$ cat src/rtl/z_core_mem_bridge_if.sv
// Core-side and memory-side signal bundle for the load/store bridge.
// The slave modport is the bridge's view; master is the core/memory environment.
interface z_core_mem_bridge_if;
    logic        core_req;
    logic        core_we;
    logic [1:0]  core_size;
    logic        core_unsigned;
    logic [31:0] core_addr;
    logic [31:0] core_wdata;
    logic [31:0] core_rdata;
    logic        core_ready;
    logic        core_err;
    logic        mem_req;
    logic        mem_we;
    logic [31:0] mem_addr;
    logic [31:0] mem_wdata;
    logic [31:0] mem_rdata;
    logic        mem_ack;

    modport slave (
        input  core_req, core_we, core_size, core_unsigned, core_addr, core_wdata,
        input  mem_rdata, mem_ack,
        output core_rdata, core_ready, core_err,
        output mem_req, mem_we, mem_addr, mem_wdata
    );

    modport master (
        output core_req, core_we, core_size, core_unsigned, core_addr, core_wdata,
        output mem_rdata, mem_ack,
        input  core_rdata, core_ready, core_err,
        input  mem_req, mem_we, mem_addr, mem_wdata
    );
endinterface

$ cat src/rtl/z_core_mem_bridge.sv
// Load/store unit: byte/half/word accesses from the core onto a word-wide ack memory.
// Sub-word stores use read-modify-write; misalignment and ack timeouts complete with an error.
module z_core_mem_bridge #(
    parameter int TIMEOUT_CYCLES = 255,
    parameter int CNT_W          = 8
) (
    input  logic                clk,
    input  logic                reset,
    z_core_mem_bridge_if.slave  bus
);
    typedef enum logic [2:0] {IDLE, RD, RMW_RD, RMW_WR, WR, DONE} state_t;

    state_t            state_q, state_d;
    logic [CNT_W-1:0]  cnt_q, cnt_d;
    logic [1:0]        size_q, size_d;
    logic              uns_q, uns_d;
    logic [1:0]        lo_q, lo_d;
    logic [31:0]       wdata_q, wdata_d;
    logic [31:0]       mem_addr_q, mem_addr_d;
    logic [31:0]       mem_wdata_q, mem_wdata_d;
    logic [31:0]       rdata_q, rdata_d;
    logic              ready_q, ready_d;
    logic              err_q, err_d;
    logic              mem_req_q, mem_req_d;
    logic              mem_we_q, mem_we_d;

    logic              bad_access;
    logic              in_mem;
    logic [4:0]        shamt;
    logic [31:0]       lane_mask;
    logic [31:0]       shifted;
    logic [31:0]       extracted;
    logic [31:0]       merged;

    assign bad_access = (bus.core_size == 2'b11) ||
                        (bus.core_size == 2'b01 && bus.core_addr[0]) ||
                        (bus.core_size == 2'b10 && bus.core_addr[1:0] != 2'b00);
    assign in_mem = (state_q == RD) || (state_q == RMW_RD) ||
                    (state_q == RMW_WR) || (state_q == WR);

    // Lane shift/mask derived from the latched access, shared by load extract and store merge.
    always_comb begin
        shamt     = 5'd0;
        lane_mask = 32'hFFFF_FFFF;
        if (size_q == 2'b00) begin
            shamt     = {lo_q, 3'b000};
            lane_mask = 32'h0000_00FF << shamt;
        end else if (size_q == 2'b01) begin
            shamt     = {lo_q[1], 4'b0000};
            lane_mask = 32'h0000_FFFF << shamt;
        end
        shifted = bus.mem_rdata >> shamt;
        case (size_q)
            2'b00:   extracted = {{24{~uns_q & shifted[7]}}, shifted[7:0]};
            2'b01:   extracted = {{16{~uns_q & shifted[15]}}, shifted[15:0]};
            default: extracted = shifted;
        endcase
        merged = (bus.mem_rdata & ~lane_mask) | ((wdata_q << shamt) & lane_mask);
    end

    always_comb begin
        state_d     = state_q;
        cnt_d       = cnt_q;
        size_d      = size_q;
        uns_d       = uns_q;
        lo_d        = lo_q;
        wdata_d     = wdata_q;
        mem_addr_d  = mem_addr_q;
        mem_wdata_d = mem_wdata_q;
        rdata_d     = rdata_q;
        err_d       = 1'b0;
        case (state_q)
            IDLE: begin
                if (bus.core_req) begin
                    size_d     = bus.core_size;
                    uns_d      = bus.core_unsigned;
                    lo_d       = bus.core_addr[1:0];
                    wdata_d    = bus.core_wdata;
                    mem_addr_d = {bus.core_addr[31:2], 2'b00};
                    rdata_d    = 32'd0;
                    cnt_d      = '0;
                    if (bad_access) begin
                        state_d = DONE;
                        err_d   = 1'b1;
                    end else if (!bus.core_we) begin
                        state_d = RD;
                    end else if (bus.core_size == 2'b10) begin
                        state_d     = WR;
                        mem_wdata_d = bus.core_wdata;
                    end else begin
                        state_d = RMW_RD;
                    end
                end
            end
            RD: if (bus.mem_ack) begin
                rdata_d = extracted;
                state_d = DONE;
            end
            RMW_RD: if (bus.mem_ack) begin
                mem_wdata_d = merged;
                cnt_d       = '0;
                state_d     = RMW_WR;
            end
            RMW_WR, WR: if (bus.mem_ack) state_d = DONE;
            DONE:    state_d = IDLE;
            default: state_d = IDLE;
        endcase
        // A stalled request gives up once TIMEOUT_CYCLES cycles pass without ack.
        if (in_mem && !bus.mem_ack) begin
            cnt_d = cnt_q + CNT_W'(1);
            if (cnt_d == CNT_W'(TIMEOUT_CYCLES)) begin
                state_d = DONE;
                err_d   = 1'b1;
            end
        end
        ready_d   = (state_d == DONE);
        mem_req_d = (state_d == RD) || (state_d == RMW_RD) ||
                    (state_d == RMW_WR) || (state_d == WR);
        mem_we_d  = (state_d == RMW_WR) || (state_d == WR);
    end

    always_ff @(posedge clk) begin
        if (!reset) begin
            state_q     <= IDLE;
            cnt_q       <= '0;
            size_q      <= 2'b00;
            uns_q       <= 1'b0;
            lo_q        <= 2'b00;
            wdata_q     <= 32'd0;
            mem_addr_q  <= 32'd0;
            mem_wdata_q <= 32'd0;
            rdata_q     <= 32'd0;
            ready_q     <= 1'b0;
            err_q       <= 1'b0;
            mem_req_q   <= 1'b0;
            mem_we_q    <= 1'b0;
        end else begin
            state_q     <= state_d;
            cnt_q       <= cnt_d;
            size_q      <= size_d;
            uns_q       <= uns_d;
            lo_q        <= lo_d;
            wdata_q     <= wdata_d;
            mem_addr_q  <= mem_addr_d;
            mem_wdata_q <= mem_wdata_d;
            rdata_q     <= rdata_d;
            ready_q     <= ready_d;
            err_q       <= err_d;
            mem_req_q   <= mem_req_d;
            mem_we_q    <= mem_we_d;
        end
    end

    assign bus.core_rdata = rdata_q;
    assign bus.core_ready = ready_q;
    assign bus.core_err   = err_q;
    assign bus.mem_req    = mem_req_q;
    assign bus.mem_we     = mem_we_q;
    assign bus.mem_addr   = mem_addr_q;
    assign bus.mem_wdata  = mem_wdata_q;
endmodule

$ cat src/flat_wrapper.sv
// flat-port wrapper written by rule: the top's interface ports become plain ports
module z_core_mem_bridge_flat 
#(
    parameter int TIMEOUT_CYCLES = 255,
    parameter int CNT_W          = 8
)
  (clk, reset, bus_core_req, bus_core_we, bus_core_size, bus_core_unsigned, bus_core_addr, bus_core_wdata, bus_mem_rdata, bus_mem_ack, bus_core_rdata, bus_core_ready, bus_core_err, bus_mem_req, bus_mem_we, bus_mem_addr, bus_mem_wdata);
  z_core_mem_bridge_if bus_i ();
  input  logic clk;
  input  logic reset;
  input wire logic [$bits(bus_i.core_req)-1:0] bus_core_req;
  input wire logic [$bits(bus_i.core_we)-1:0] bus_core_we;
  input wire logic [$bits(bus_i.core_size)-1:0] bus_core_size;
  input wire logic [$bits(bus_i.core_unsigned)-1:0] bus_core_unsigned;
  input wire logic [$bits(bus_i.core_addr)-1:0] bus_core_addr;
  input wire logic [$bits(bus_i.core_wdata)-1:0] bus_core_wdata;
  input wire logic [$bits(bus_i.mem_rdata)-1:0] bus_mem_rdata;
  input wire logic [$bits(bus_i.mem_ack)-1:0] bus_mem_ack;
  output wire logic [$bits(bus_i.core_rdata)-1:0] bus_core_rdata;
  output wire logic [$bits(bus_i.core_ready)-1:0] bus_core_ready;
  output wire logic [$bits(bus_i.core_err)-1:0] bus_core_err;
  output wire logic [$bits(bus_i.mem_req)-1:0] bus_mem_req;
  output wire logic [$bits(bus_i.mem_we)-1:0] bus_mem_we;
  output wire logic [$bits(bus_i.mem_addr)-1:0] bus_mem_addr;
  output wire logic [$bits(bus_i.mem_wdata)-1:0] bus_mem_wdata;
  assign bus_i.core_req = bus_core_req;
  assign bus_i.core_we = bus_core_we;
  assign bus_i.core_size = bus_core_size;
  assign bus_i.core_unsigned = bus_core_unsigned;
  assign bus_i.core_addr = bus_core_addr;
  assign bus_i.core_wdata = bus_core_wdata;
  assign bus_i.mem_rdata = bus_mem_rdata;
  assign bus_i.mem_ack = bus_mem_ack;
  assign bus_core_rdata = bus_i.core_rdata;
  assign bus_core_ready = bus_i.core_ready;
  assign bus_core_err = bus_i.core_err;
  assign bus_mem_req = bus_i.mem_req;
  assign bus_mem_we = bus_i.mem_we;
  assign bus_mem_addr = bus_i.mem_addr;
  assign bus_mem_wdata = bus_i.mem_wdata;
  z_core_mem_bridge #(.TIMEOUT_CYCLES(TIMEOUT_CYCLES), .CNT_W(CNT_W)) u_core (.clk(clk), .reset(reset), .bus(bus_i));
endmodule
$ cat config.mk
export PLATFORM = asap7
export DESIGN_NAME = z_core_mem_bridge_flat
export DESIGN_NICKNAME = d
export VERILOG_FILES = /design/src/rtl/z_core_mem_bridge_if.sv /design/src/rtl/z_core_mem_bridge.sv /design/src/flat_wrapper.sv
export SDC_FILE = /design/constraint.sdc
export NUM_CORES = 1
export LEC_CHECK = 0
export BUFFER_PORTS_ARGS = -buffer_cell BUFx2_ASAP7_75t_R
export CAP_MARGIN = 20
export CORE_ASPECT_RATIO = 0.5
export CORE_UTILIZATION = 45
export CORNER = BC
export CTS_CLUSTER_DIAMETER = 50
export DETAILED_ROUTE_END_ITERATION = 8
export GPL_TIMING_DRIVEN = 0
export PLACE_DENSITY_LB_ADDON = 0.12
export SETUP_SLACK_MARGIN = 20.0
export SLEW_MARGIN = 5
export SYNTH_ARGS = -nofsm -noshare
export SYNTH_HDL_FRONTEND = slang
export SYNTH_SLANG_ARGS = --single-unit
$ cat constraint.sdc
# times in ps, capacitances in fF
create_clock -name clk -period 180 [get_ports clk]
set_input_delay 9 -clock clk [delete_from_list [all_inputs] [get_ports clk]]
set_output_delay 9 -clock clk [all_outputs]
set_load 2 [all_outputs]
==> flow_summary_export.csv, run 1 <==
group,metric,value,unit
status,run_status,"complete, but fails checks",
status,violations,"negative setup slack",
final_layout,finish.net_count,1554,
floorplanning,rows,41,
grt,grt_remaining_overflow,0,
power_and_ir_drop,power.density,31250,mW/mm^2
floorplanning,initial_utilization,0.4580,
detailed_routing,drt_iter0_drc,257,
worst_setup_path,max_fanout_on_critical_path,7,
sta,fin_skew,7.972,ps
power_and_ir_drop,irDropWorstVdd,0.01245,V
final_layout,multiInputGateArea,61.53,um^2
detailed_routing,detail_route.wl_per_cell,2.410,um
placed_design,place_ws,-37.48,ps
worst_setup_path,critical_path.cell_chain,"BUFx3, AND2x4, AND3x4, OA22x2, BUFx6f, OAI21x1, AO21x1, AOI21x1",
clock_network,tritoncts_buffers,17,
worst_setup_path,cp.required,227,ps
power_and_ir_drop,sequentialPowerShare,0.296,
clock_network,numClockSinks,146,
sta,max_slew_margin,0.6217,
synthesis,yosys_register_bits,146,
worst_hold_path,min-delay-path-class,"input port to register",
floorplanning,chipHeight,13.24,um
worst_setup_path,crit_path_end,"u_core.bus.mem_wdata[21]",
power_and_ir_drop,pwr-share-clk,0.329,
synthesis,synth.yosys.seq_area_share,0.3747,
floorplanning,fp.dieW,24.47,um
synthesis,synthArstFlopShare,0,
detailed_routing,via_count,11350,
worst_setup_path,start_kind,"register",
clock_network,cts-root-to-sink-buffers,2,
sta,final-setup-viol-count,140,
sta,tightest_slew,121.1,ps
sta,max_freq,4.956,GHz
clock_network,clock_pin_slew_reported_for_the_worst_setup_and_hold_paths_after_clock_tree_synthesis,12,ps
grt,grt_usage,0.1371,
worst_setup_path,worstRegToRegCells,8,
floorplanning,die_area,323.9,um^2
sta,final_min_period_over_clock_period,1.121,
job,drv_cap,0,
worst_setup_path,crit_arrival,248,ps
sta,final_min_period,201.8,ps
sta,setup_total_neg_slack,-1581,ps
worst_setup_path,reg2reg_slack,-22,ps
final_layout,layout.cells.most_common,"BUFx2_ASAP7_75t_R",
grt,maximum_number_of_pins_on_one_net_before_global_route_repair,17,
sta,slew_viol_final,0,
power_and_ir_drop,swShare,0.2976,
sta,grt_setup_unrepaired,"yes",
final_layout,final-seq-area,42.59,um^2
detailed_routing,detail_route.wirelength,3723,um
clock_network,h-tree-depth,4,
synthesis,ys.flop_type,"DFFHQNx1_ASAP7_75t_R",
final_layout,layout-drive-gt1-share,0.6418,
power_and_ir_drop,comb_power_share,0.376,
placed_design,portBuffers,201,
detailed_routing,antenna_violating_nets_post_route,0,
power_and_ir_drop,p_int,3715,uW
final_layout,layout.cells.most_common_list,"BUFx2_ASAP7_75t_R (474), DFFHQNx1_ASAP7_75t_R (145), INVx1_ASAP7_75t_R (134), OA211x2_ASAP7_75t_R (105), AO21x1_ASAP7_75t_R (90)",
detailed_routing,detail_route.vias_per_cell,7.349,
synthesis,yosysWarningCount,1,
worst_setup_path,critical_path.slowest_cell,"DFFHQNx1_ASAP7_75t_R",
final_layout,diodes,0,
synthesis,synthCells,931,
detailed_routing,detail_route.first_pass.iterations,4,
power_and_ir_drop,switching_power,1574,uW
synthesis,netlist-cell-type-count,36,
sta,hold_viol_final,0,
placed_design,place.detailed.hpwl,2553,um
synthesis,synth_area,113.6,um^2
final_layout,synthToLayoutAreaGrowth,48.95,%
sta,worst_hold_slack,1.641,ps
power_and_ir_drop,power_leakage,0.1208,uW
final_layout,fillerInstances,1172,
synthesis,avgSynthCellArea,0.1220,um^2
detailed_routing,drc_errors,0,
floorplanning,number_of_ports_placed_on_the_die_boundary,204,
sta,finalWorstSetupSlack,-21.79,ps
power_and_ir_drop,finalPower,5289,uW
clock_network,worstSkewPairLatency,63,ps
grt,grt_pass1_vias,10270,
worst_setup_path,critical-path-max-stage-delay,36,ps
worst_setup_path,critical_path.reg2reg.endpoint,"u_core.bus.mem_wdata[21]",
worst_setup_path,worst_flop_to_flop_path_startpoint,"u_core.state_q[0]",
worst_setup_path,setup.worst_path.class,"register to register",
floorplanning,core_area,248.1,um^2
grt,first_pass_grt_wire_length,5502,um
clock_network,cts_tree,"built",
worst_setup_path,beginning_of_the_critical_path,"u_core.state_q[0]",
worst_setup_path,endpoint_kind,"register",
placed_design,gp_congestion,0.6260,
clock_network,clk_root_buffer_cell,"BUFx8_ASAP7_75t_R",
-- layout make-up --
class,count,share of cell area
Buffer,76,0.05600
Tie cell,2,0.0005169
Tap cell,82,0.01413
Clock inverter,8,0.004221
Multi-Input combinational cell,569,0.3635
Sequential cell,146,0.2516
Inverter,139,0.03661
Clock buffer,24,0.04109
Timing Repair Buffer,499,0.2323
-- worst min-delay path by stage --
stage	from	endpoint	slack (ps)	depth (start not counted)
2_1_floorplan	bus_core_addr[10]	u_core.bus.mem_addr[10]	20	1
3_3_place_gp	bus_core_addr[6]	u_core.bus.mem_addr[6]	31	2
3_5_place_dp	bus_core_addr[7]	u_core.bus.mem_addr[7]	32	2
4_1_cts	bus_mem_rdata[5]	u_core.bus.core_rdata[5]	0.01	4
5_1_grt	bus_mem_rdata[1]	u_core.bus.core_rdata[1]	0.1	4
6_report	bus_core_req	u_core.bus.core_rdata[3]	2	5
-- flip-flops by register name, summed over array words and instances (netlist names) --
signal                 cells
u_core.bus.core_rdata     32
u_core.bus.mem_wdata      32
u_core.wdata_q            32
u_core.bus.mem_addr       30
u_core.cnt_q               8
u_core.state_q             3
u_core.lo_q                2
u_core.size_q              2
u_core.bus.core_err        1
u_core.bus.core_ready      1
u_core.bus.mem_req         1
u_core.bus.mem_we          1
u_core.uns_q               1
-- per-layer routing --
| metal | vias up | routed length, um | GRT usage |
|---|---|---|---|
| M1 | 4258 | - | - |
| M2 | 6045 | 1423 | 0.3215 |
| M3 | 856 | 1676 | 0.2584 |
| M4 | 195 | 438 | 0.04622 |
| M5 | 0 | 185 | 0.04799 |
| M6 | 0 | 0 | 0 |
| M7 | - | 0 | 0 |
-- Yosys cell counts, types with 3 or more instances --
cell type / number / area share
OR2x2_ASAP7_75t_R: 43 / 0.033
BUFx2_ASAP7_75t_R: 61 / 0.039
XNOR2x2_ASAP7_75t_R: 3 / 0.0042
AND3x1_ASAP7_75t_R: 26 / 0.020
OA211x2_ASAP7_75t_R: 105 / 0.11
AND4x1_ASAP7_75t_R: 16 / 0.014
AOI21x1_ASAP7_75t_R: 12 / 0.012
OA21x2_ASAP7_75t_R: 51 / 0.046
BUFx3_ASAP7_75t_R: 10 / 0.0077
AO22x1_ASAP7_75t_R: 27 / 0.031
DFFHQNx1_ASAP7_75t_R: 146 / 0.37
AND2x2_ASAP7_75t_R: 50 / 0.038
AO32x1_ASAP7_75t_R: 14 / 0.014
BUFx6f_ASAP7_75t_R: 4 / 0.0051
OAI21x1_ASAP7_75t_R: 18 / 0.018
AO32x2_ASAP7_75t_R: 3 / 0.0035
OA222x2_ASAP7_75t_R: 8 / 0.012
NAND2x1_ASAP7_75t_R: 53 / 0.041
INVx1_ASAP7_75t_R: 137 / 0.053
AO221x1_ASAP7_75t_R: 9 / 0.012
NOR2x1_ASAP7_75t_R: 8 / 0.0062
OR3x1_ASAP7_75t_R: 7 / 0.0054
OR4x1_ASAP7_75t_R: 3 / 0.0027
AND2x4_ASAP7_75t_R: 7 / 0.0090
AO21x1_ASAP7_75t_R: 99 / 0.076
-- repair_timing --
item	CTS	global route
gates resized for setup	101	24
hold buffers	236	3
endpoints found under the setup margin	146	146
setup buffers	36	7
gates cloned	13	3
hold endpoints to repair	129	3
pin swaps	84	31
-- logic make-up (layout without fill, tap and decap cells) --
| group | count (synthesis) | in the layout | synth area share |
|---|---|---|---|
| compound gates | 350 | 350 | 0.3400 |
| simple gates | 215 | 215 | 0.1723 |
| buf+inv | 215 | 746 | 0.1069 |
| flops | 146 | 146 | 0.3747 |
| xor+xnor | 4 | 4 | 0.005646 |
| other cells | 1 | 2 | 0.0003850 |
-- power by group through the flow --
stage               Clock [uW]  Sequential [uW]  Combinational [uW]
floorplan                    0             1580                1240
global placement             0             1590                1540
detailed placement           0             1590                1550
CTS                       1750             1560                1900
global route              1800             1570                2040
finish                    1740             1560                1990
-- metrics by stage --
stage | instance area (um^2) | cells | utilization
floorplan | 116.0 | 932 | -
global placement | 133.1 | 1215 | 0.5364
detailed placement | 133.1 | 1215 | 0.5364
CTS | 166.9 | 1532 | 0.6728
global route | 169.2 | 1545 | 0.6822
finish | 169.2 | 1545 | 0.6822
-- worst max-delay path, delay by kind of cell (launching register included) --
| kind | cells | cell delay, ps |
|---|---|---|
| compound gates | 4 | 66 |
| buf+inv | 2 | 40 |
| simple gates | 2 | 38 |
| flops | 1 | 36 |
Note: power is estimated with default switching activity, not from simulation.
==> run 2: changes to the inputs <==
--- a/config.mk
+++ b/config.mk
@@ -5,6 +5,7 @@
 export SDC_FILE = /design/constraint.sdc
 export NUM_CORES = 1
 export LEC_CHECK = 0
+export ABC_AREA = 1
 export BUFFER_PORTS_ARGS = -buffer_cell BUFx2_ASAP7_75t_R
 export CAP_MARGIN = 20
 export CORE_ASPECT_RATIO = 0.5
==> run 2 against run 1 <==
Against the previous run: the run still ends with negative setup slack unresolved; clock power grew 7%; register-to-register slack lost 4 ps; highest routed layer unchanged; worst setup slack got worse by 3.9 ps; largest cell class unchanged; sequential share of layout area shrank 2.3 points; critical path type unchanged; critical endpoint is now u_core.bus.mem_wdata[14]; clock-buffer cell count up 5; via count rose by 5.6%; clock skew is 2.1 ps lower.
==> flow_summary_export.csv, run 2 <==
group,metric,value,unit
worst_setup_path,endpoint_kind,"register",
worst_hold_path,hp-start,"bus_core_wdata[16]",
clock_network,h-tree-depth,4,
detailed_routing,detail_route.vias_per_cell,6.880,
synthesis,synth_area,123.5,um^2
synthesis,avgSynthCellArea,0.1170,um^2
power_and_ir_drop,power.density,29530,mW/mm^2
clock_network,worstSkewPairLatency,62,ps
final_layout,fin_cells,1743,
detailed_routing,via_count,11990,
floorplanning,die_area,348.6,um^2
clock_network,cts-root-to-sink-buffers,2,
sta,final-setup-viol-count,143,
floorplanning,chipHeight,13.71,um
final_layout,finish.net_count,1749,
placed_design,placed_cells,1342,
synthesis,ys.flop_type,"DFFHQNx1_ASAP7_75t_R",
floorplanning,initial_utilization,0.4548,
sta,finalWorstSetupSlack,-25.69,ps
final_layout,fillerInstances,1335,
sta,worst_hold_slack,2.366,ps
sta,slew_viol_final,0,
synthesis,synthArstFlopShare,0,
grt,grt_remaining_overflow,0,
worst_setup_path,crit_arrival,258,ps
grt,grt_usage,0.1328,
floorplanning,core_area,271.5,um^2
floorplanning,fp.dieW,25.42,um
status,run_status,"complete, but fails checks",
detailed_routing,drc_errors,0,
power_and_ir_drop,power_leakage,0.1301,uW
final_layout,layout-drive-gt1-share,0.5957,
worst_hold_path,min-delay-path-class,"input port to register",
detailed_routing,m4WireLength,415,um
sta,final_min_period,205.7,ps
clock_network,tritoncts_buffers,17,
sta,max_freq,4.862,GHz
placed_design,portBuffers,200,
sta,grt_setup_unrepaired,"yes",
detailed_routing,antenna_violating_nets_post_route,0,
synthesis,yosysWarningCount,1,
detailed_routing,detail_route.first_pass.iterations,4,
synthesis,synthCells,1055,
power_and_ir_drop,irDropWorstVdd,0.01276,V
final_layout,layout.cells.most_common,"BUFx2_ASAP7_75t_R",
synthesis,synth.yosys.seq_area_share,0.3448,
sta,fin_skew,5.883,ps
worst_setup_path,setup.worst_path.class,"register to register",
job,drv_cap,0,
synthesis,netlist-cell-type-count,32,
floorplanning,number_of_ports_placed_on_the_die_boundary,204,
sta,hold_viol_final,0,
clock_network,numClockSinks,146,
worst_setup_path,start_kind,"register",
sta,tightest_slew,57.56,ps
clock_network,clock_pin_slew_reported_for_the_worst_setup_and_hold_paths_after_clock_tree_synthesis,10,ps
detailed_routing,m3RoutedLength,1795,um
sta,max_slew_margin,0.8201,
placed_design,place.detailed.hpwl,2612,um
synthesis,yosysMostFrequentCell,"OA21x2_ASAP7_75t_R",
detailed_routing,detail_route.wirelength,3806,um
worst_setup_path,cp.required,233,ps
synthesis,yosys.area.top_type_share,0.3448,
synthesis,synth.area.top_cells,"DFFHQNx1_ASAP7_75t_R (34%), OA21x2_ASAP7_75t_R (17%), NAND2x1_ASAP7_75t_R (9.2%)",
worst_setup_path,max_fanout_on_critical_path,6,
final_layout,diodes,0,
clock_network,clk_root_buffer_cell,"BUFx8_ASAP7_75t_R",
detailed_routing,detail_route.wl_per_cell,2.184,um
floorplanning,rows,43,
final_layout,layout.cells.most_common_list,"BUFx2_ASAP7_75t_R (529), OA21x2_ASAP7_75t_R (208), INVx1_ASAP7_75t_R (169), DFFHQNx1_ASAP7_75t_R (139), NAND2x1_ASAP7_75t_R (110)",
grt,maximum_number_of_pins_on_one_net_before_global_route_repair,17,
status,violations,"negative setup slack",
final_layout,synthToLayoutAreaGrowth,50.99,%
sta,final_min_period_over_clock_period,1.143,
synthesis,yosys_register_bits,146,
synthesis,netlist.top_cell.by_area,"DFFHQNx1_ASAP7_75t_R",
detailed_routing,wirelength_m2,1445,um
synthesis,synth_commonest_cells,"OA21x2_ASAP7_75t_R (208), INVx1_ASAP7_75t_R (176), DFFHQNx1_ASAP7_75t_R (146)",
clock_network,cts_tree,"built",
grt,first_pass_grt_wire_length,5844,um
placed_design,gp_congestion,0.6072,
detailed_routing,drt_iter0_drc,150,
grt,grt_pass1_vias,11410,
worst_setup_path,beginning_of_the_critical_path,"u_core.state_q[0]",
worst_setup_path,worst_flop_to_flop_path_startpoint,"u_core.state_q[0]",
[run 2: cell count changes in the layout (fill, tap and decap cells not counted), moves of 34 or more]
| cell | delta |
|---|---|
| AND2x2_ASAP7_75t_R | -34 |
| AO21x1_ASAP7_75t_R | -51 |
| AOI21x1_ASAP7_75t_R | +74 |
| BUFx2_ASAP7_75t_R | +55 |
| INVx1_ASAP7_75t_R | +35 |
| NAND2x1_ASAP7_75t_R | +78 |
| OA211x2_ASAP7_75t_R | -78 |
| OA21x2_ASAP7_75t_R | +157 |
| OAI21x1_ASAP7_75t_R | +35 |
| OR2x2_ASAP7_75t_R | -43 |
[run 2: path summary, 6_finish.rpt]
| path | endpoint | slack, ps | cells past startpoint |
|---|---|---|---|
| worst max-delay path | u_core.bus.mem_wdata[14] | -26 | 10 |
| worst min-delay path | u_core.wdata_q[16] | 2 | 5 |
| worst max register to register | u_core.bus.mem_wdata[14] | -26 | 10 |
| worst min register to register | u_core.bus.core_rdata[3] | 47 | 3 |
[run 2: where the power goes]
part	switching (uW)	internal (uW)	leakage, uW
Combinational	1020	1060	0.0978
Sequential	76.4	1480	0.0241
Clock	578	1290	0.00822
Total	1670	3830	0.130
[run 2: critical path, stage by stage, from the launching register on]
cell                  delay [ps]
DFFHQNx2_ASAP7_75t_R          52
INVx3_ASAP7_75t_R              7
OR3x1_ASAP7_75t_R             22
BUFx6f_ASAP7_75t_R            15
INVx5_ASAP7_75t_R              5
AOI21x1_ASAP7_75t_R            9
NOR2x2_ASAP7_75t_R            20
INVx4_ASAP7_75t_R             14
BUFx6f_ASAP7_75t_R            17
AO21x1_ASAP7_75t_R            16
OA21x2_ASAP7_75t_R            17
[run 2: layout make-up]
cell class	count	area, um^2	share of cell area
plain buffers	74	9.156	0.04912
clock buffers	29	8.136	0.04364
clock inverters	2	0.1750	0.0009385
inverters	182	8.354	0.04481
multi-input cells	653	69.55	0.3731
flip-flops and latches	146	42.68	0.2289
well taps	86	2.508	0.01345
tie cells	2	0.08748	0.0004693
repair buffers	569	45.78	0.2456
[run 2: what timing repair did]
| item | in CTS | in global routing |
|---|---|---|
| setup endpoints to repair | 146 | 146 |
| setup buffers | 43 | 10 |
| hold buffers | 287 | 13 |
| endpoints found under the hold margin | 136 | 13 |
| resized for setup | 157 | 35 |
| gates cloned | 15 | 2 |
| pin swaps | 39 | 23 |
[run 2: logic make-up after synthesis]
group	after synthesis	share of synthesized area
flip-flops	146	0.3448
buffers and inverters	256	0.1127
AND/OR/NAND/NOR	218	0.1640
AO/OA/AOI/OAI	433	0.3768
other	1	0.0003543
XOR/XNOR	1	0.001299
[run 2: per-layer routing]
layer  vias up  global-route usage  share of wire
M7           -                   0              0
M6           0                   0              0
M5           0             0.04047          0.039
M4         191             0.04771           0.11
M3         814              0.2602           0.47
M2        6372              0.2999           0.38
M1        4614                   -              -
[run 2: stage by stage]
| stage | TNS, ps | total power, uW | util | instance area, um^2 | setup WS [ps] |
|---|---|---|---|---|---|
| 2_1_floorplan | -1809 | 2794 | - | 124.7 | -23.48 |
| 3_3_place_gp | -4753 | 3101 | 0.5223 | 141.8 | -54.64 |
| 3_5_place_dp | -4908 | 3111 | 0.5223 | 141.8 | -56.46 |
| 4_1_cts | -1410 | 5417 | 0.6727 | 182.6 | -23.75 |
| 5_1_grt | -2698 | 5626 | 0.6867 | 186.4 | -31.15 |
| 6_report | -1864 | 5504 | 0.6867 | 186.4 | -25.69 |
==> run 3: changes to the inputs <==
--- a/config.mk
+++ b/config.mk
@@ -14,6 +14,7 @@
 export CTS_CLUSTER_DIAMETER = 50
 export DETAILED_ROUTE_END_ITERATION = 8
 export GPL_TIMING_DRIVEN = 0
+export MAX_ROUTING_LAYER = M5
 export PLACE_DENSITY_LB_ADDON = 0.12
 export SETUP_SLACK_MARGIN = 20.0
 export SLEW_MARGIN = 5
==> constraint.sdc (replaced) <==
# times in ps, capacitances in fF
create_clock -name clk -period 170 [get_ports clk]
set_input_delay 8.5 -clock clk [delete_from_list [all_inputs] [get_ports clk]]
set_output_delay 8.5 -clock clk [all_outputs]
set_load 2 [all_outputs]
==> run 3 against run 2 <==
Against the previous run: the flow still finishes with violations (negative setup slack); sequential power up 6%; combinational power rose by 4%; die area unchanged; flip-flop and latch count unchanged; wire length is 0.53% higher; cell area fell by 0.60%; register-to-register slack got worse by 13 ps; worst setup slack worse by 13 ps; critical path depth unchanged; highest routed layer unchanged.
==> flow_summary_export.csv, run 3 (synthesized netlist as in run 2, its figures left out) <==
group,metric,value,unit
sta,slew_viol_final,0,
power_and_ir_drop,irDropWorstVdd,0.01403,V
placed_design,place_ws,-66.86,ps
clock_network,numClockSinks,146,
worst_setup_path,setup.worst_path.class,"register to register",
detailed_routing,detail_route.wirelength,3826,um
final_layout,layout-drive-gt1-share,0.5835,
grt,grt_usage,0.1727,
clock_network,tritoncts_buffers,17,
grt,maximum_number_of_pins_on_one_net_before_global_route_repair,17,
job,drv_cap,0,
placed_design,placed_cells,1342,
grt,first_pass_grt_wire_length,5825,um
final_layout,final_core_util,0.6826,
sta,grt_setup_unrepaired,"yes",
floorplanning,chipHeight,13.71,um
sta,fin_skew,5.664,ps
grt,grt_remaining_overflow,0,
detailed_routing,drt_iter0_drc,122,
grt,grt_pass1_vias,11300,
clock_network,clock_pin_slew_reported_for_the_worst_setup_and_hold_paths_after_clock_tree_synthesis,10,ps
status,violations,"negative setup slack",
floorplanning,core_area,271.5,um^2
power_and_ir_drop,power_leakage,0.1279,uW
sta,hold_viol_final,0,
detailed_routing,via_count,11950,
final_layout,multiInputGateArea,68.02,um^2
placed_design,place.detailed.hpwl,2613,um
sta,max_freq,4.794,GHz
sta,tightest_slew,57.52,ps
clock_network,cts-root-to-sink-buffers,2,
floorplanning,die_area,348.6,um^2
worst_setup_path,endpoint_kind,"register",
floorplanning,rows,43,
power_and_ir_drop,power.density,31150,mW/mm^2
final_layout,fin_cells,1757,
sta,final-setup-viol-count,145,
final_layout,diodes,0,
final_layout,synthToLayoutAreaGrowth,50.08,%
floorplanning,fp.dieW,25.42,um
final_layout,final-seq-area,42.66,um^2
sta,final_min_period,208.6,ps
worst_setup_path,cp.required,216,ps
clock_network,worstSkewPairLatency,63,ps
placed_design,portBuffers,200,
sta,finalWorstSetupSlack,-38.61,ps
detailed_routing,detail_route.wl_per_cell,2.178,um
floorplanning,number_of_ports_placed_on_the_die_boundary,204,
detailed_routing,drc_errors,0,
sta,final_min_period_over_clock_period,1.227,
worst_setup_path,start_kind,"register",
final_layout,finish.net_count,1762,
worst_hold_path,min-delay-path-class,"input port to register",
clock_network,clk_root_buffer_cell,"BUFx8_ASAP7_75t_R",
worst_setup_path,crit_arrival,255,ps
floorplanning,initial_utilization,0.4548,
final_layout,layout.cells.most_common_list,"BUFx2_ASAP7_75t_R (537), OA21x2_ASAP7_75t_R (208), INVx1_ASAP7_75t_R (169), DFFHQNx1_ASAP7_75t_R (140), NAND2x1_ASAP7_75t_R (128)",
clock_network,h-tree-depth,4,
status,run_status,"complete, but fails checks",
detailed_routing,antenna_violating_nets_post_route,0,
clock_network,cts_tree,"built",
sta,max_slew_margin,0.8203,
final_layout,fillerInstances,1352,
placed_design,gp_congestion,0.6944,
detailed_routing,detail_route.first_pass.iterations,4,
worst_setup_path,max_fanout_on_critical_path,10,
final_layout,layout.cells.most_common,"BUFx2_ASAP7_75t_R",
detailed_routing,detail_route.vias_per_cell,6.801,
## run 3: cell count changes in the layout (fill, tap and decap cells not counted), sizes merged
cell,change
INV,+6
BUF,+7
CKINVDC,+1
## run 3: critical path, cell delays in order (launching register included)
cell                  delay, ps
DFFHQNx2_ASAP7_75t_R         51
INVx3_ASAP7_75t_R             8
OR3x1_ASAP7_75t_R            23
BUFx6f_ASAP7_75t_R           15
INVx5_ASAP7_75t_R             5
AOI21x1_ASAP7_75t_R           9
NOR2x2_ASAP7_75t_R           19
BUFx6f_ASAP7_75t_R           21
OA21x2_ASAP7_75t_R           19
OAI21x1_ASAP7_75t_R           9
AOI21x1_ASAP7_75t_R           9
## run 3: final timing paths
kind,depth (start not counted),start,slack (ps),to
setup / recovery,10,u_core.state_q[0],-39,u_core.bus.mem_wdata[25]
setup reg to reg,10,u_core.state_q[0],-39,u_core.bus.mem_wdata[25]
hold reg to reg,3,u_core.bus.core_rdata[1],48,u_core.bus.core_rdata[1]
hold / removal,5,bus_core_addr[1],2,u_core.lo_q[1]
## run 3: area by class of cell
cell class	count	share of cell area
Tie cell	2	0.0004721
Timing Repair Buffer	582	0.2481
Inverter	182	0.04516
Sequential cell	146	0.2302
Clock buffer	23	0.03974
Buffer	74	0.04973
Clock inverter	9	0.005980
Multi-Input combinational cell	653	0.3671
Tap cell	86	0.01353
## run 3: routing by layer
| layer | wire [um] | track usage |
|---|---|---|
| M7 | 0 | - |
| M6 | 0 | - |
| M5 | 156 | 0.04198 |
| M4 | 403 | 0.05138 |
| M3 | 1814 | 0.2600 |
| M2 | 1452 | 0.2955 |
## run 3: timing repair
| action | CTS | global route |
|---|---|---|
| setup buffers | 47 | 12 |
| setup endpoints to repair | 146 | 146 |
| hold buffers | 288 | 21 |
| hold endpoints to repair | 139 | 18 |
| gates cloned | 10 | 5 |
| gates resized for setup | 113 | 44 |
| pin swaps | 46 | 29 |
## run 3: per-stage QoR
stage	TNS (ps)	hold slack [ps]	instance area [um^2]	total power (uW)
floorplan	-3125	14.07	124.7	2958
global placement	-6191	25.55	141.8	3285
detailed placement	-6532	25.60	141.8	3294
CTS	-2718	-13.32	180.3	5644
global route	-4065	0.5582	185.3	5904
finish	-3368	2.403	185.3	5772
## run 3: power breakdown
group	total [uW]	internal [uW]	switching, uW
logic	2160	1110	1060
clock network	1970	1300	670
registers	1640	1560	81.8
total	5770	3960	1810
